`config.mk`:
```
export PLATFORM = ihp-sg13g2
export DESIGN_NAME = oam_dma_arbiter
export DESIGN_NICKNAME = d
export VERILOG_FILES = /design/src/rtl/gb_mem_pkg.sv /design/src/rtl/oam_dma_engine.sv /design/src/rtl/oam_dma_arbiter.sv
export SDC_FILE = /design/constraint.sdc
export NUM_CORES = 1
export LEC_CHECK = 0
export BUFFER_PORTS_ARGS = -buffer_cell sg13g2_buf_2
export CELL_PAD_IN_SITES_DETAIL_PLACEMENT = 1
export CELL_PAD_IN_SITES_GLOBAL_PLACEMENT = 2
export CORE_ASPECT_RATIO = 1.25
export CORE_MARGIN = 20
export CORE_UTILIZATION = 34
export CTS_CLUSTER_SIZE = 6
export DETAILED_ROUTE_END_ITERATION = 12
export MAX_ROUTING_LAYER = Metal4
export PLACE_DENSITY_LB_ADDON = 0.1
export SYNTH_ARGS = -nofsm -noshare
export SYNTH_HDL_FRONTEND = slang
export SYNTH_SLANG_ARGS = --single-unit
```
`constraint.sdc`:
```
create_clock -name clock -period 1.6 [get_ports clock]
set_clock_uncertainty 0.05 [all_clocks]
set_input_delay 0.32 -clock clock [delete_from_list [all_inputs] [get_ports clock]]
set_output_delay 0.32 -clock clock [all_outputs]
set_load 0.01 [all_outputs]
```
`src/rtl/gb_mem_pkg.sv`:
```
// Shared memory-map constants and DMA state encoding for the OAM DMA path.
package gb_mem_pkg;

    localparam logic [15:0] DMA_REG_ADDR  = 16'hFF46;
    localparam logic [15:0] OAM_BASE      = 16'hFE00;
    localparam int unsigned OAM_LEN       = 160;
    localparam logic [7:0]  BLOCKED_RDATA = 8'hFF;

    typedef enum logic [1:0] {IDLE, RD, WR} dma_state_e;

endpackage

```
`src/rtl/oam_dma_engine.sv`:
```
// OAM DMA sequencer: alternates read-from-page / write-to-OAM for each byte.
module oam_dma_engine
    import gb_mem_pkg::*;
#(
    parameter int unsigned OAM_LEN = gb_mem_pkg::OAM_LEN,
    parameter logic [15:0] DMA_REG = DMA_REG_ADDR
) (
    input  logic        clock,
    input  logic        reset,
    input  logic [15:0] cpu_addr,
    input  logic [7:0]  cpu_wdata,
    input  logic        cpu_we,
    input  logic [7:0]  mem_rdata,
    output logic [7:0]  dma_src,
    output logic        dma_active,
    output logic [15:0] dma_addr,
    output logic [7:0]  dma_wdata,
    output logic        dma_we,
    output logic        dma_re
);

    dma_state_e state_q, state_d;
    logic [7:0] idx_q, idx_d;
    logic [7:0] byte_q, byte_d;
    logic [7:0] dma_src_q, dma_src_d;
    logic       start;

    assign start = cpu_we && (cpu_addr == DMA_REG);

    always_ff @(posedge clock) begin
        if (reset) begin
            state_q   <= IDLE;
            idx_q     <= 8'h00;
            byte_q    <= 8'h00;
            dma_src_q <= 8'h00;
        end else begin
            state_q   <= state_d;
            idx_q     <= idx_d;
            byte_q    <= byte_d;
            dma_src_q <= dma_src_d;
        end
    end

    always_comb begin
        state_d   = state_q;
        idx_d     = idx_q;
        byte_d    = byte_q;
        dma_src_d = dma_src_q;
        dma_addr  = 16'h0000;
        dma_wdata = 8'h00;
        dma_we    = 1'b0;
        dma_re    = 1'b0;

        unique case (state_q)
            RD: begin
                dma_addr = {dma_src_q, idx_q};
                dma_re   = 1'b1;
                byte_d   = mem_rdata;
                state_d  = WR;
            end
            WR: begin
                dma_addr  = OAM_BASE + {8'h00, idx_q};
                dma_wdata = byte_q;
                dma_we    = 1'b1;
                if (idx_q == 8'(OAM_LEN - 1)) begin
                    state_d = IDLE;
                end else begin
                    idx_d   = idx_q + 8'd1;
                    state_d = RD;
                end
            end
            default: ;
        endcase

        // A register write (re)starts the copy from byte 0, discarding any pending byte.
        if (start) begin
            dma_src_d = cpu_wdata;
            idx_d     = 8'h00;
            state_d   = RD;
        end
    end

    assign dma_src    = dma_src_q;
    assign dma_active = (state_q != IDLE);

endmodule

```
`src/rtl/oam_dma_arbiter.sv`:
```
// Shares the single memory port between CPU pass-through and the OAM DMA engine.
module oam_dma_arbiter
    import gb_mem_pkg::*;
#(
    parameter int unsigned OAM_LEN = gb_mem_pkg::OAM_LEN,
    parameter logic [15:0] DMA_REG = DMA_REG_ADDR
) (
    input  logic        clock,
    input  logic        reset,
    input  logic [15:0] cpu_addr,
    input  logic [7:0]  cpu_wdata,
    input  logic        cpu_we,
    input  logic        cpu_re,
    output logic [7:0]  cpu_rdata,
    output logic [15:0] mem_addr,
    output logic [7:0]  mem_wdata,
    output logic        mem_oe,
    output logic        mem_we,
    output logic        mem_re,
    input  logic [7:0]  mem_rdata,
    output logic        dma_active
);

    logic [7:0]  dma_src;
    logic [15:0] dma_addr;
    logic [7:0]  dma_wdata;
    logic        dma_we;
    logic        dma_re;
    logic        reg_hit;

    assign reg_hit = (cpu_addr == DMA_REG);

    oam_dma_engine #(
        .OAM_LEN (OAM_LEN),
        .DMA_REG (DMA_REG)
    ) u_engine (
        .clock      (clock),
        .reset      (reset),
        .cpu_addr   (cpu_addr),
        .cpu_wdata  (cpu_wdata),
        .cpu_we     (cpu_we),
        .mem_rdata  (mem_rdata),
        .dma_src    (dma_src),
        .dma_active (dma_active),
        .dma_addr   (dma_addr),
        .dma_wdata  (dma_wdata),
        .dma_we     (dma_we),
        .dma_re     (dma_re)
    );

    always_comb begin
        mem_addr  = cpu_addr;
        mem_wdata = cpu_wdata;
        mem_we    = 1'b0;
        mem_re    = 1'b0;
        mem_oe    = 1'b0;
        cpu_rdata = mem_rdata;

        if (dma_active) begin
            mem_addr  = dma_addr;
            mem_wdata = dma_wdata;
            mem_we    = dma_we;
            mem_re    = dma_re;
            mem_oe    = dma_we;
        end else if (!reg_hit) begin
            mem_we = cpu_we;
            mem_re = cpu_re;
            mem_oe = cpu_we;
        end

        // The DMA register is local; other CPU reads are blocked while a copy runs.
        if (reg_hit) begin
            cpu_rdata = dma_src;
        end else if (dma_active) begin
            cpu_rdata = BLOCKED_RDATA;
        end
    end

endmodule

```
==> run summary, run 1 <==
For the worst setup slack before clock tree synthesis, the log shows 0.0633 ns. The share of power burned in registers was 68.1%. The number of vias per cell is 5.49.

Synthesis produced 252 cells. The power per cell area is 290 nW/µm², and the aggregate negative setup slack is 0 ns. Measured against its own limit, the worst slew margin works out to 89.4%. The clock tree synthesis step divided the H-tree into 2 levels.

The number of global-route vias before repair came out at 2192. The total of fill cells in the finished design was 763; the number of antenna-violating nets in the routed design was 0. The logs give 5 for the CTS buffer count and 2 for the maximum count of clock buffers along a single path.

The tools report the kind of end point of the critical path as an output pin. The congestion estimate from routability-driven global placement came to 0.658. The distinct cell type count of the synthesized netlist was 28.

Clock tree synthesis selected as its root buffer the cell buf_4. The final critical delay including setup and external delays was 1.53 ns; the total of hold buffers inserted after clock tree synthesis was 0. For this run, the post-layout net count is 400.

The detailed router placed 1997 vias in this run. The number of setup buffers added after CTS is 0. Entering global routing, the biggest net connects 9 pins.

Cells with a size suffix above 1 make up 26.1% of the layout. The clock reaches the later pin of the worst-skew pair after 0.20 ns. The first global-routing pass estimated 15300 µm of wire. The number of clock sinks was 26. The tools report the number of max-fanout violations in the final report as 0. The period utilization is 95.8%. After detailed routing, the total wire length is 10200 µm. The worst path meets setup with 0.0667 ns of slack.

The launch point of the worst path was cpu_addr[10]. The post-synthesis cell area came out at 3470 µm². After floorplanning, the core was sized to cover 9840 µm². The run gives 1 as the count of synthesis-stage warnings from yosys. Counting stages on the worst path, the most repeated cell is buf_2. Setup repair after global routing left no endpoint under its margin. The detailed-routing wirelength on Metal2 came out at 5790 µm. The startpoint identified for the worst register-to-register timing path is u_engine.idx_q[0]$_SDFFE_PP0P_.

Walking the worst path, the cells encountered are buf_2 > nand4_1 > nor2_1 > nand2_2 > buf_4 > mux2_1 > buf_2. Global routing used 9.73% of the available tracks across all layers. The tools report the number of antenna violations at the first check in global routing as 0. The analysis attributes to net switching a power of 218 µW. After the flow finishes, the layout carries non-filler instances totaling 364. TritonCTS built the clock tree. Compared with the post-synthesis result, the final layout area differs by 27.9%. The iteration count of the initial detailed-routing pass is 4.

The run gives 0 as the number of endpoints with negative hold slack in the final report. The startpoint identified for the worst hold timing path is mem_rdata[4]. Max-cap violations in this run came to 0. The number of placed instances, taps included, is 357. For the I/O pin count, the log shows 72. The post-place instance area was 4340 µm².

The tools report the detailed-placement wirelength estimate as 8220 µm. Once the floorplan was initialized, standard cells occupied 35.3% of the core. Summed over all nets, wire length on Metal3 after detailed routing comes to 4370 µm. Buffers placed on the I/O ports in this run total 71. The net switching fraction of the power was 17.0%; the average wire length per cell after detail routing was 27.9 µm. The slowest stage of the critical path is the nand4_1 cell. The fraction of the core area covered by cells at the end of the flow is 45.1%. In this run the worst path has a maximum fanout of 8. The length of routed Metal4 wiring came out at 0 µm. Data on the critical path is required at its endpoint by 1.23 ns. After clock tree synthesis, the clock-pin slew on the worst setup and hold paths is 0.05 ns. The number of diodes came out at 0. Across the VDD grid, the largest voltage drop is 1.46 mV. The class of the tightest hold or removal check is in -> reg.

The critical path is of the in -> out type. The tools report the leakage dissipation as 318 nW. At the pin with the least slew margin, the transition time is 0.265 ns. The floorplan step defined a die boundary enclosing 19900 µm². The internal portion of the total power is 1.07 mW. Row generation in the floorplan step produced 29 rows.

The tools report the cell area after layout as 4440 µm². In this run the mean area of a mapped cell was 13.8 µm². The tools report the max-slew violation count as 0. The worst setup path is launched from an input port. Count of inserted tapcells: 0. The post-detailed-route DRC marker count was 0; the total of flip-flops plus latches after synthesis was 26. In this run, the clock network consumes 20.7% of the power.

After global routing the overflow that remains totals 0. The die is 153 µm tall. Combinational logic burns 11.2% of the power. The flow ran to the end, and the final reports show no timing, DRC or antenna violations. Static timing analysis puts the maximum clock frequency at 652 MHz. At the worst endpoint, the arrival time is 1.16 ns. The number of cells upsized or downsized after cts came out at 2.

The number of violations reported at the end of detailed-routing iteration 0 was 108. Among all flip-flop cells after synthesis, the most frequent one is dfrbpq_1. On the worst path, the slowest cell contributes a delay of 0.21 ns. Post-synthesis sequential area ratio: 36.7%. The die is 130 µm wide. Setup violations remaining at the end of the flow were counted as 0.
[Yosys cell counts (5+ instances only)]
cell | number | area, µm²
nand2_1 | 45 | 327
o21ai_1 | 29 | 263
a21oi_1 | 28 | 254
dfrbpq_1 | 26 | 1270
nor2b_1 | 19 | 172
mux2_1 | 17 | 308
inv_1 | 12 | 65.3
buf_1 | 11 | 79.8
and2_1 | 9 | 81.6
nand2b_1 | 8 | 72.6
nand4_1 | 7 | 76.2
nor2_1 | 6 | 43.5
a221oi_1 | 5 | 72.6
[power groups by stage]
stage          clock network, mW  registers (mW)  logic (mW)
3_5_place_dp                   0           0.888       0.145
2_1_floorplan                  0           0.888      0.0632
4_1_cts                    0.279           0.874       0.146
5_1_grt                    0.304           0.873       0.160
6_report                   0.266           0.875       0.144
3_3_place_gp                   0           0.888       0.144
[worst paths after layout]
kind	to	slack, ns	cells past startpoint
max	cpu_rdata[0]	0.07	7
min	u_engine.byte_q[4]$_SDFFE_PP0P_	0.25	3
max reg2reg	u_engine.idx_q[1]$_SDFFE_PP0P_	0.34	4
min reg2reg	u_engine.byte_q[5]$_SDFFE_PP0P_	0.25	2
[cell usage in the layout, fill, tap and decap left out]
| cell type | synthesis | layout |
|---|---|---|
| buf_2 | 4 | 77 |
| nand2_1 | 45 | 45 |
| o21ai_1 | 29 | 29 |
| a21oi_1 | 28 | 28 |
| tiehi | 1 | 26 |
| dfrbpq_1 | 26 | 24 |
| nor2b_1 | 19 | 19 |
| buf_1 | 11 | 18 |
| mux2_1 | 17 | 17 |
| inv_1 | 12 | 12 |
| and2_1 | 9 | 9 |
| nand2b_1 | 8 | 8 |
| nand4_1 | 7 | 7 |
| buf_4 | 0 | 7 |
| nor2_1 | 6 | 6 |
| a221oi_1 | 5 | 5 |
| and4_1 | 4 | 4 |
| nand3_1 | 3 | 3 |
| nor3_1 | 3 | 3 |
| or3_2 | 3 | 3 |
| inv_2 | 0 | 2 |
| xor2_1 | 2 | 2 |
| dfrbpq_2 | 0 | 2 |
| nor2b_2 | 1 | 1 |
| nand2_2 | 1 | 1 |
| or2_1 | 1 | 1 |
| and3_2 | 1 | 1 |
| a21o_1 | 1 | 1 |
| nor4_1 | 1 | 1 |
| nand3b_1 | 1 | 1 |
| buf_8 | 3 | 1 |
[cells by family (layout without fill, tap and decap cells)]
group | Yosys count | in the layout | share of synthesized area (%)
AO/OA/AOI/OAI | 63 | 63 | 17.4
XOR/XNOR | 2 | 2 | 0.836
buffers and inverters | 30 | 117 | 7.27
flip-flops | 26 | 26 | 36.7
multiplexers | 17 | 17 | 8.89
other | 1 | 26 | 0.209
AND/OR/NAND/NOR | 113 | 113 | 28.8
[metrics by stage]
step / power (mW) / hold slack (ns)
global placement: 1.03 / 0.235
floorplan: 0.951 / 0.228
CTS: 1.30 / 0.239
global route: 1.34 / 0.240
detailed placement: 1.03 / 0.240
finish: 1.29 / 0.248
[flip-flops by register name, summed over array words and instances (netlist names)]
| register | flops |
|---|---|
| u_engine.idx_q | 8 |
| u_engine.byte_q | 8 |
| u_engine.state_q | 2 |
| u_engine.dma_src | 8 |
[layout make-up]
cell class	instances	area, µm²	share of cell area, %
timing repair buffer	98	882	19.9
clock buffer	5	72.6	1.64
tie	26	189	4.25
clock inverter	2	10.9	0.245
sequential	26	1280	28.8
multi-input combinational	195	1940	43.7
inverter	12	68.9	1.55
[per-layer routing]
metal | share of wire [%] | vias up | GRT usage (%)
Metal3 | 43 | 0 | 10.6
Metal1 | - | 1078 | -
Metal5 | 0 | - | -
Metal4 | 0 | 0 | 0
Metal2 | 57 | 919 | 18.3
[critical path: cells and delay by family]
kind          cells  cell delay, ns
buf+inv           3            0.26
simple gates      3            0.43
mux               1            0.15
Note: power is estimated with default switching activity, not from simulation.
==> run 2: changes to the inputs <==
--- a/config.mk
+++ b/config.mk
@@ -13,8 +13,10 @@
 export CORE_UTILIZATION = 34
 export CTS_CLUSTER_SIZE = 6
 export DETAILED_ROUTE_END_ITERATION = 12
+export HOLD_SLACK_MARGIN = 0.08
 export MAX_ROUTING_LAYER = Metal4
 export PLACE_DENSITY_LB_ADDON = 0.1
 export SYNTH_ARGS = -nofsm -noshare
 export SYNTH_HDL_FRONTEND = slang
+export SYNTH_HIERARCHICAL = 1
 export SYNTH_SLANG_ARGS = --single-unit
==> run 2 against run 1 <==
  * Sequential share of layout area about the same
  * Combinational power decreased by 6%
  * Cell area decreased by 0.25%
  * Sequential power about the same
  * Clock-buffer cell count unchanged
  * Non-clock buffer count decreased by 6
  * Global-route usage decreased by 0.75 points
  * Maximum frequency increased by 0.25%
  * Largest power group unchanged
  * Highest routed layer is now Metal4
==> run summary, run 2 <==
The routed design could run at a clock period as short as 1.53 ns. The number of diodes is 0, and the CTS buffer count is 5. After technology mapping, the gate count stands at 234.

The first global-routing pass estimated 14100 µm of wire. The H-tree depth was 2. The tools report the count of inserted tapcells as 0. The cell taking the most area after synthesis was dfrbpq_1. Summing the sequential cell areas from Yosys gives 36.6% of the chip area. Summed over all cells, the static leakage comes to 328 nW.

The number of vias per cell came out at 5.48. The tools report the cell area after layout as 4430 µm². After synthesis, the netlist uses 32 different library cells. The number of antenna-violating nets in the routed design came out at 0. The most used flip-flop cell after synthesis is dfrbpq_1. The xor and xnor fraction of the mapped netlist area is 0.834%, and the max-capacitance violation count is 0. During synthesis, Yosys emitted a total of 4 warnings. The run gives 0 as the number of antenna violations at the first check in global routing. The sum of routed wire length over all layers came out at 9270 µm.

After the last flow step, the layout net total stands at 376. Timing would allow up to 654 MHz. The relative slew slack was 88.4%; the worst supply voltage drop on vdd was 2.14 mV. For the critical path arrival, the log shows 1.16 ns. The run gives 2068 as the number of global-route vias before repair.

For this run, the total global-route usage over all layers was measured as 8.98%. In this run the vertical extent of the chip is 153 µm. For the max-slew violation count, the log shows 0.

A synthesized cell averages 14.9 µm². Entering global routing, the biggest net connects 9 pins. Area growth from synthesis to layout: 27.2%. Port buffering added 71 buffers.

The later pin in the worst-skew pair is clocked with a latency of 0.20 ns. Summed over all failing endpoints, the final setup total negative slack is 0 ns. The via count came out at 1863. The floorplan step set the die width to 130 µm. Top cell type's share of synthesized area: 36.6%. The flow ran to the end, and the final reports show no timing, DRC or antenna violations.

Root buffer selected by CTS: buf_4. The run gives 1.23 ns as the critical path data required time. The area enclosed by the die boundary came out at 20000 µm². The power per cell area is 289 nW/µm², and the number of endpoints with negative hold slack in the final report is 0. 72 I/O pins were placed. TritonCTS built the clock tree. The initial utilization of the core area, before any placement, comes to 35.2%. Summing every instance area after synthesis gives 3480 µm². Summing all placed instances gives a cell area of 4300 µm². CTS saw 26 sinks.

Summing the areas of all compound-gate instances in the mapped netlist gives 13.8% of the synthesized area. By count the netlist is led by mux2_1, dfrbpq_1, nand2_1, and2_1, a21oi_1. For the number of max-fanout violations in the final report, the log shows 0. At the end of routability-driven placement, the weighted congestion stood at 0.663. By area, the combinational part of the netlist is dominated by simple AND/OR/NAND/NOR gates.

In the layout the commonest cells are buf_2, mux2_1, dfrbpq_1, tiehi, nand2_1. After synthesis, the cell types taking the most area are dfrbpq_1, mux2_1, and2_1. The iteration count of the initial detailed-routing pass is 4, and the total of flip-flops plus latches after synthesis is 26.

Yosys instantiated no cell more often than mux2_1. The post-detailed-route DRC marker count is 0. In this run the worst path has a maximum fanout of 2. The worst setup path is captured at an output pin. After legalization and detailed placement, the total HPWL measured 7720 µm.

Setup repair after global routing could not meet its margin everywhere. Of the cells placed in the final design, the portion with a size suffix greater than 1 is 27.9%. Dividing the final minimum period by the clock period gives 95.6%.

The tools report the maximum count of clock buffers along a single path as 2. The region available for standard cell placement spans 9890 µm². The library cell used most frequently in the layout, excluding fill and tap cells, is buf_2.

The clock slew at the register clock pins of the worst setup and hold paths works out to 0.06 ns. At the pin with the least slew margin, the transition time is 0.291 ns. Average wire length per cell after detail routing: 27.3 µm. Type of the setup path with the least slack: in -> out.

Summing the areas of all and, or, nand and nor instances in the mapped netlist gives 27.0% of the synthesized area. For this run the aggregate overflow at the end of global routing stands at 0. For the fraction of the core area covered by cells at the end of the flow, the log shows 44.8%. The launching element type of the critical path was an input port. The site row count is 29, and the mux share of post-synthesis cell area is 15.1%. For the number of violations reported at the end of detailed-routing iteration 0, the log shows 75. For the number of endpoints failing setup at the final stage, the log shows 0. The class of the tightest hold or removal check is in -> reg.
[run 2: per-stage QoR]
stage / setup WS [ns] / hold WS, ns / std cells / power [mW]
CTS: 0.00344 / 0.234 / 338 / 1.29
finish: 0.0705 / 0.240 / 340 / 1.28
global route: -0.00319 / 0.240 / 340 / 1.33
global placement: 0.0615 / 0.235 / 331 / 1.03
detailed placement: 0.0637 / 0.240 / 331 / 1.03
floorplan: 0.266 / 0.227 / 259 / 0.945
[run 2: area by class of cell]
class	instances	area, µm²
Sequential cell	26	1270
Fill cell	745	5460
Inverter	10	72.6
Tie cell	26	189
Clock inverter	2	10.9
Timing Repair Buffer	92	829
Multi-Input combinational cell	179	1980
Clock buffer	5	72.6
[run 2: worst max-delay path, cell delays in order]
cell	delay, ns
buf_2	0.07
inv_4	0.03
nand4_1	0.14
or4_1	0.24
buf_1	0.12
mux2_1	0.15
buf_2	0.08
[run 2: where the power goes]
| group | switching, mW | internal [mW] |
|---|---|---|
| Combinational | 0.0675 | 0.0686 |
| Clock | 0.151 | 0.120 |
| Sequential | 0.00000152 | 0.874 |
[run 2: final timing paths]
path | to | depth (start not counted) | slack, ns | startpoint
max | cpu_rdata[7] | 7 | 0.07 | cpu_addr[0]
min | u_engine/state_q[0]$_SDFFE_PP0P_ | 2 | 0.24 | reset
max reg2reg | u_engine/idx_q[2]$_SDFFE_PP0P_ | 4 | 0.41 | u_engine/idx_q[3]$_SDFFE_PP0P_
min reg2reg | u_engine/byte_q[0]$_SDFFE_PP0P_ | 2 | 0.25 | u_engine/byte_q[0]$_SDFFE_PP0P_
[run 2: cells by family after synthesis]
kind of cell	Yosys count
buf+inv	28
simple gates	100
other cells	1
mux	29
flops	26
compound gates	48
xor+xnor	2
[run 2: what timing repair did]
action | 4_1_cts | 5_1_grt
hold buffers | 0 | 0
setup endpoints to repair | 19 | 29
endpoints found under the hold margin | 0 | 0
cloned | 0 | 0
pin swaps | 0 | 1
gates resized for setup | 2 | 8
setup buffers | 0 | 2
[run 2: layer usage]
metal	global-route usage, %	routed length (µm)	vias to the layer above
Metal3	9.17	3620	10
Metal1	-	-	1019
Metal4	0	28	0
Metal2	17.7	5630	834
Metal5	-	0	-
==> run 3: changes to the inputs <==
--- a/config.mk
+++ b/config.mk
@@ -16,6 +16,7 @@
 export HOLD_SLACK_MARGIN = 0.08
 export MAX_ROUTING_LAYER = Metal4
 export PLACE_DENSITY_LB_ADDON = 0.1
+export SETUP_SLACK_MARGIN = 0.5
 export SYNTH_ARGS = -nofsm -noshare
 export SYNTH_HDL_FRONTEND = slang
 export SYNTH_HIERARCHICAL = 1
==> run 3 against run 2 <==
  * Cell area grew 28%
  * Maximum frequency grew 0.89%
  * Critical path depth grew 6
  * First-iteration DRC count grew 25%
  * Power grew 5.2%
  * Clock-buffer cell count grew 1
  * Critical endpoint is now mem_addr[4]
==> run summary, run 3 (synthesis results as in run 2) <==
In the routed design, unresolved DRC markers number 0. The area enclosed by the die boundary was 20000 µm². The number of antenna-violating nets in the routed design was 0.

For this configuration, the core starts out at a cell density of 35.2%. The worst pin sits at a relative slew slack of 90.7%. Counting stages on the worst path, the most repeated cell is buf_1. Cell internal power was estimated by the tool at 1.11 mW. Prior to clock tree synthesis, the placed netlist has a worst setup slack of 0.0647 ns. The length of routed Metal4 wiring is 97 µm, and the final critical delay including setup and external delays is 1.52 ns. The start point of the worst min-delay path is mem_rdata[3]. Clock-pin slew was measured on the worst setup and hold paths at 0.05 ns.

Launching element type of the critical path: an input port. Net switching is 17.9% of the power. The run gives 2 as the H-tree depth. The total global-route track usage is 9.84%. Setup repair after global routing could not meet its margin everywhere.

Once routing completed, OpenROAD measured the worst setup slack at 0.0839 ns. In the layout the commonest cells are buf_2, buf_1, mux2_1. The logs give 2255 for the number of global-route vias before repair and 271 nW for the leakage dissipation. The run finished with clean final reports. In this run the power density over the cells is 237 nW/µm². The logs give 0 for the number of max-fanout violations in the final report and 685 for the total of fill cells in the finished design. Dividing the detail-routed wire length by the instance count gives 27.3 µm. The worst setup path is of the in -> out kind.

Setup violations remaining at the end of the flow were counted as 0. The worst register-to-register path has a depth of 10. The endpoint identified for the worst register-to-register timing path is u_engine/idx_q[4]$_SDFFE_PP0P_. For the number of clock sinks, the log shows 26.

The top routing layer in use is Metal4. 72 I/O pins were placed. The worst slack on hold paths is 0.237 ns. The cell depth of the worst hold path works out to 3. For this run, the slowest stage of the critical path takes 0.11 ns. The tools report the critical path arrival as 1.15 ns. Period utilization: 94.8%.

The area growth from synthesis to layout came out at 63.3%. The signal on the critical path passes through buf_16 > inv_8 > buf_1 > buf_1 > buf_1 > buf_1 > buf_1 > buf_1 > buf_1 > buf_1 > buf_1 > o21ai_1 > buf_2. The sequential cells in the finished layout cover a total of 1280 µm². The core region is 9890 µm². Using the TritonRoute via totals, the vias-per-cell ratio works out to 5.35. The iteration count of the initial detailed-routing pass was 4; the die outline width was 130 µm. The multi-input combinational cells in the finished layout cover a total of 2010 µm².

Via count: 2140. The most frequent standard cell in the layout excluding fill and tap cells is buf_2. The largest fanout on the critical path is 2, and the height of the die is 153 µm. The number of violations reported at the end of detailed-routing iteration 0 came out at 94. The share of power burned in combinational logic was 13.5%.

Entering global routing, the biggest net connects 9 pins. For the worst-skew pair, the clock arrives at the later sink with an insertion delay of 0.21 ns. Wires add up to 10900 µm. Static timing analysis puts the maximum clock frequency at 660 MHz.

Wire length of the first global-routing pass: 15600 µm. The most critical setup path has its endpoint at mem_addr[4]. The net switching power is 241 µW. Layout cell share with drive strength beyond 1: 36.3%. The repair_antennas step left the layout with diodes totalling 0.

The setup check on the worst reg-to-reg path leaves a slack of 0.26 ns. The number of antenna violations at the first check in global routing was 0; the max-slew violation count was 0. The most critical setup path has its startpoint at cpu_addr[4]. The congestion estimate from routability-driven global placement came to 0.665. VDD sags by at most 3.15 mV. Detailed-placement wirelength estimate: 7900 µm.

In this run the critical register-to-register path is launched from u_engine/state_q[0]$_SDFFE_PP0P_. Max-cap violations in this run came to 0. The tree is rooted in a buf_4.

The number of nets at the end of the flow is 435. The floorplan has 29 rows. Per report_power, the clock group accounts for 21.6% of the total. For the worst setup path, the data required time is 1.23 ns. The run gives 5 as the CTS buffer count.

The number of endpoints with negative hold slack in the final report was 0; the Metal3 wire length was 3980 µm. For the detailed-routing wirelength on Metal2, the log shows 6850 µm. The slowest stage of the critical path is the buf_2 cell. In this run the worst hold path is classified as in -> reg. The clock passes through at most 2 buffers.

Aggregate negative setup slack: 0 ns. After global routing the overflow that remains totals 0. The quantity of I/O buffers inserted on ports came out at 71.

TritonCTS built the clock tree. In this run, flip-flops and latches consume 64.8% of the power. For the pin with the worst max-slew slack, the measured transition is 0.233 ns. Tap insertion was completed with 0 tapcells.

STA classifies the critical path endpoint as an output pin.
## run 3: area by class of cell
cell class	instances	area share [%]
Clock buffer	6	1.40
Clock inverter	2	0.192
Inverter	10	2.04
Tie cell	26	3.32
Timing Repair Buffer	151	35.1
Multi-Input combinational cell	179	35.3
Sequential cell	26	22.6
## run 3: power by group through the flow
stage	clock, mW	combinational [mW]	sequential (mW)
2_1_floorplan	0	0.0581	0.888
3_3_place_gp	0	0.139	0.888
3_5_place_dp	0	0.140	0.888
4_1_cts	0.298	0.153	0.874
5_1_grt	0.328	0.198	0.872
6_report	0.292	0.182	0.874
## run 3: worst min path at each step
| stage | endpoint |
|---|---|
| after CTS | u_engine/byte_q[6]$_SDFFE_PP0P_ |
| final | u_engine/byte_q[3]$_SDFFE_PP0P_ |
| after global routing | u_engine/byte_q[4]$_SDFFE_PP0P_ |
| after floorplan | u_engine/byte_q[0]$_SDFFE_PP0P_ |
| after detailed placement | u_engine/byte_q[4]$_SDFFE_PP0P_ |
| after global placement | u_engine/byte_q[4]$_SDFFE_PP0P_ |
## run 3: routing by layer
metal | vias to the layer above | global-route usage [%]
Metal5 | - | -
Metal4 | 0 | 0
Metal3 | 29 | 9.45
Metal2 | 969 | 20.2
Metal1 | 1142 | -
## run 3: per-stage QoR
stage                     power, mW  util [%]  cells  cell area, µm²
final                          1.35      57.4    400            5680
after global routing           1.40      57.4    400            5680
after CTS                      1.32      51.4    378            5090
after detailed placement       1.03      44.2    337            4370
after global placement         1.03      44.2    337            4370
after floorplan               0.946         -    259            3770
## run 3: worst max-delay path, delay by kind of cell
family	cells	cell delay, ns
buffers and inverters	12	0.73
AO/OA/AOI/OAI	1	0.08
## run 3: repair_timing
item | 4_1_cts | 5_1_grt
pin swaps | 19 | 20
setup buffers | 33 | 22
setup endpoints to repair | 53 | 54
gates resized for setup | 57 | 43
hold buffers | 0 | 0
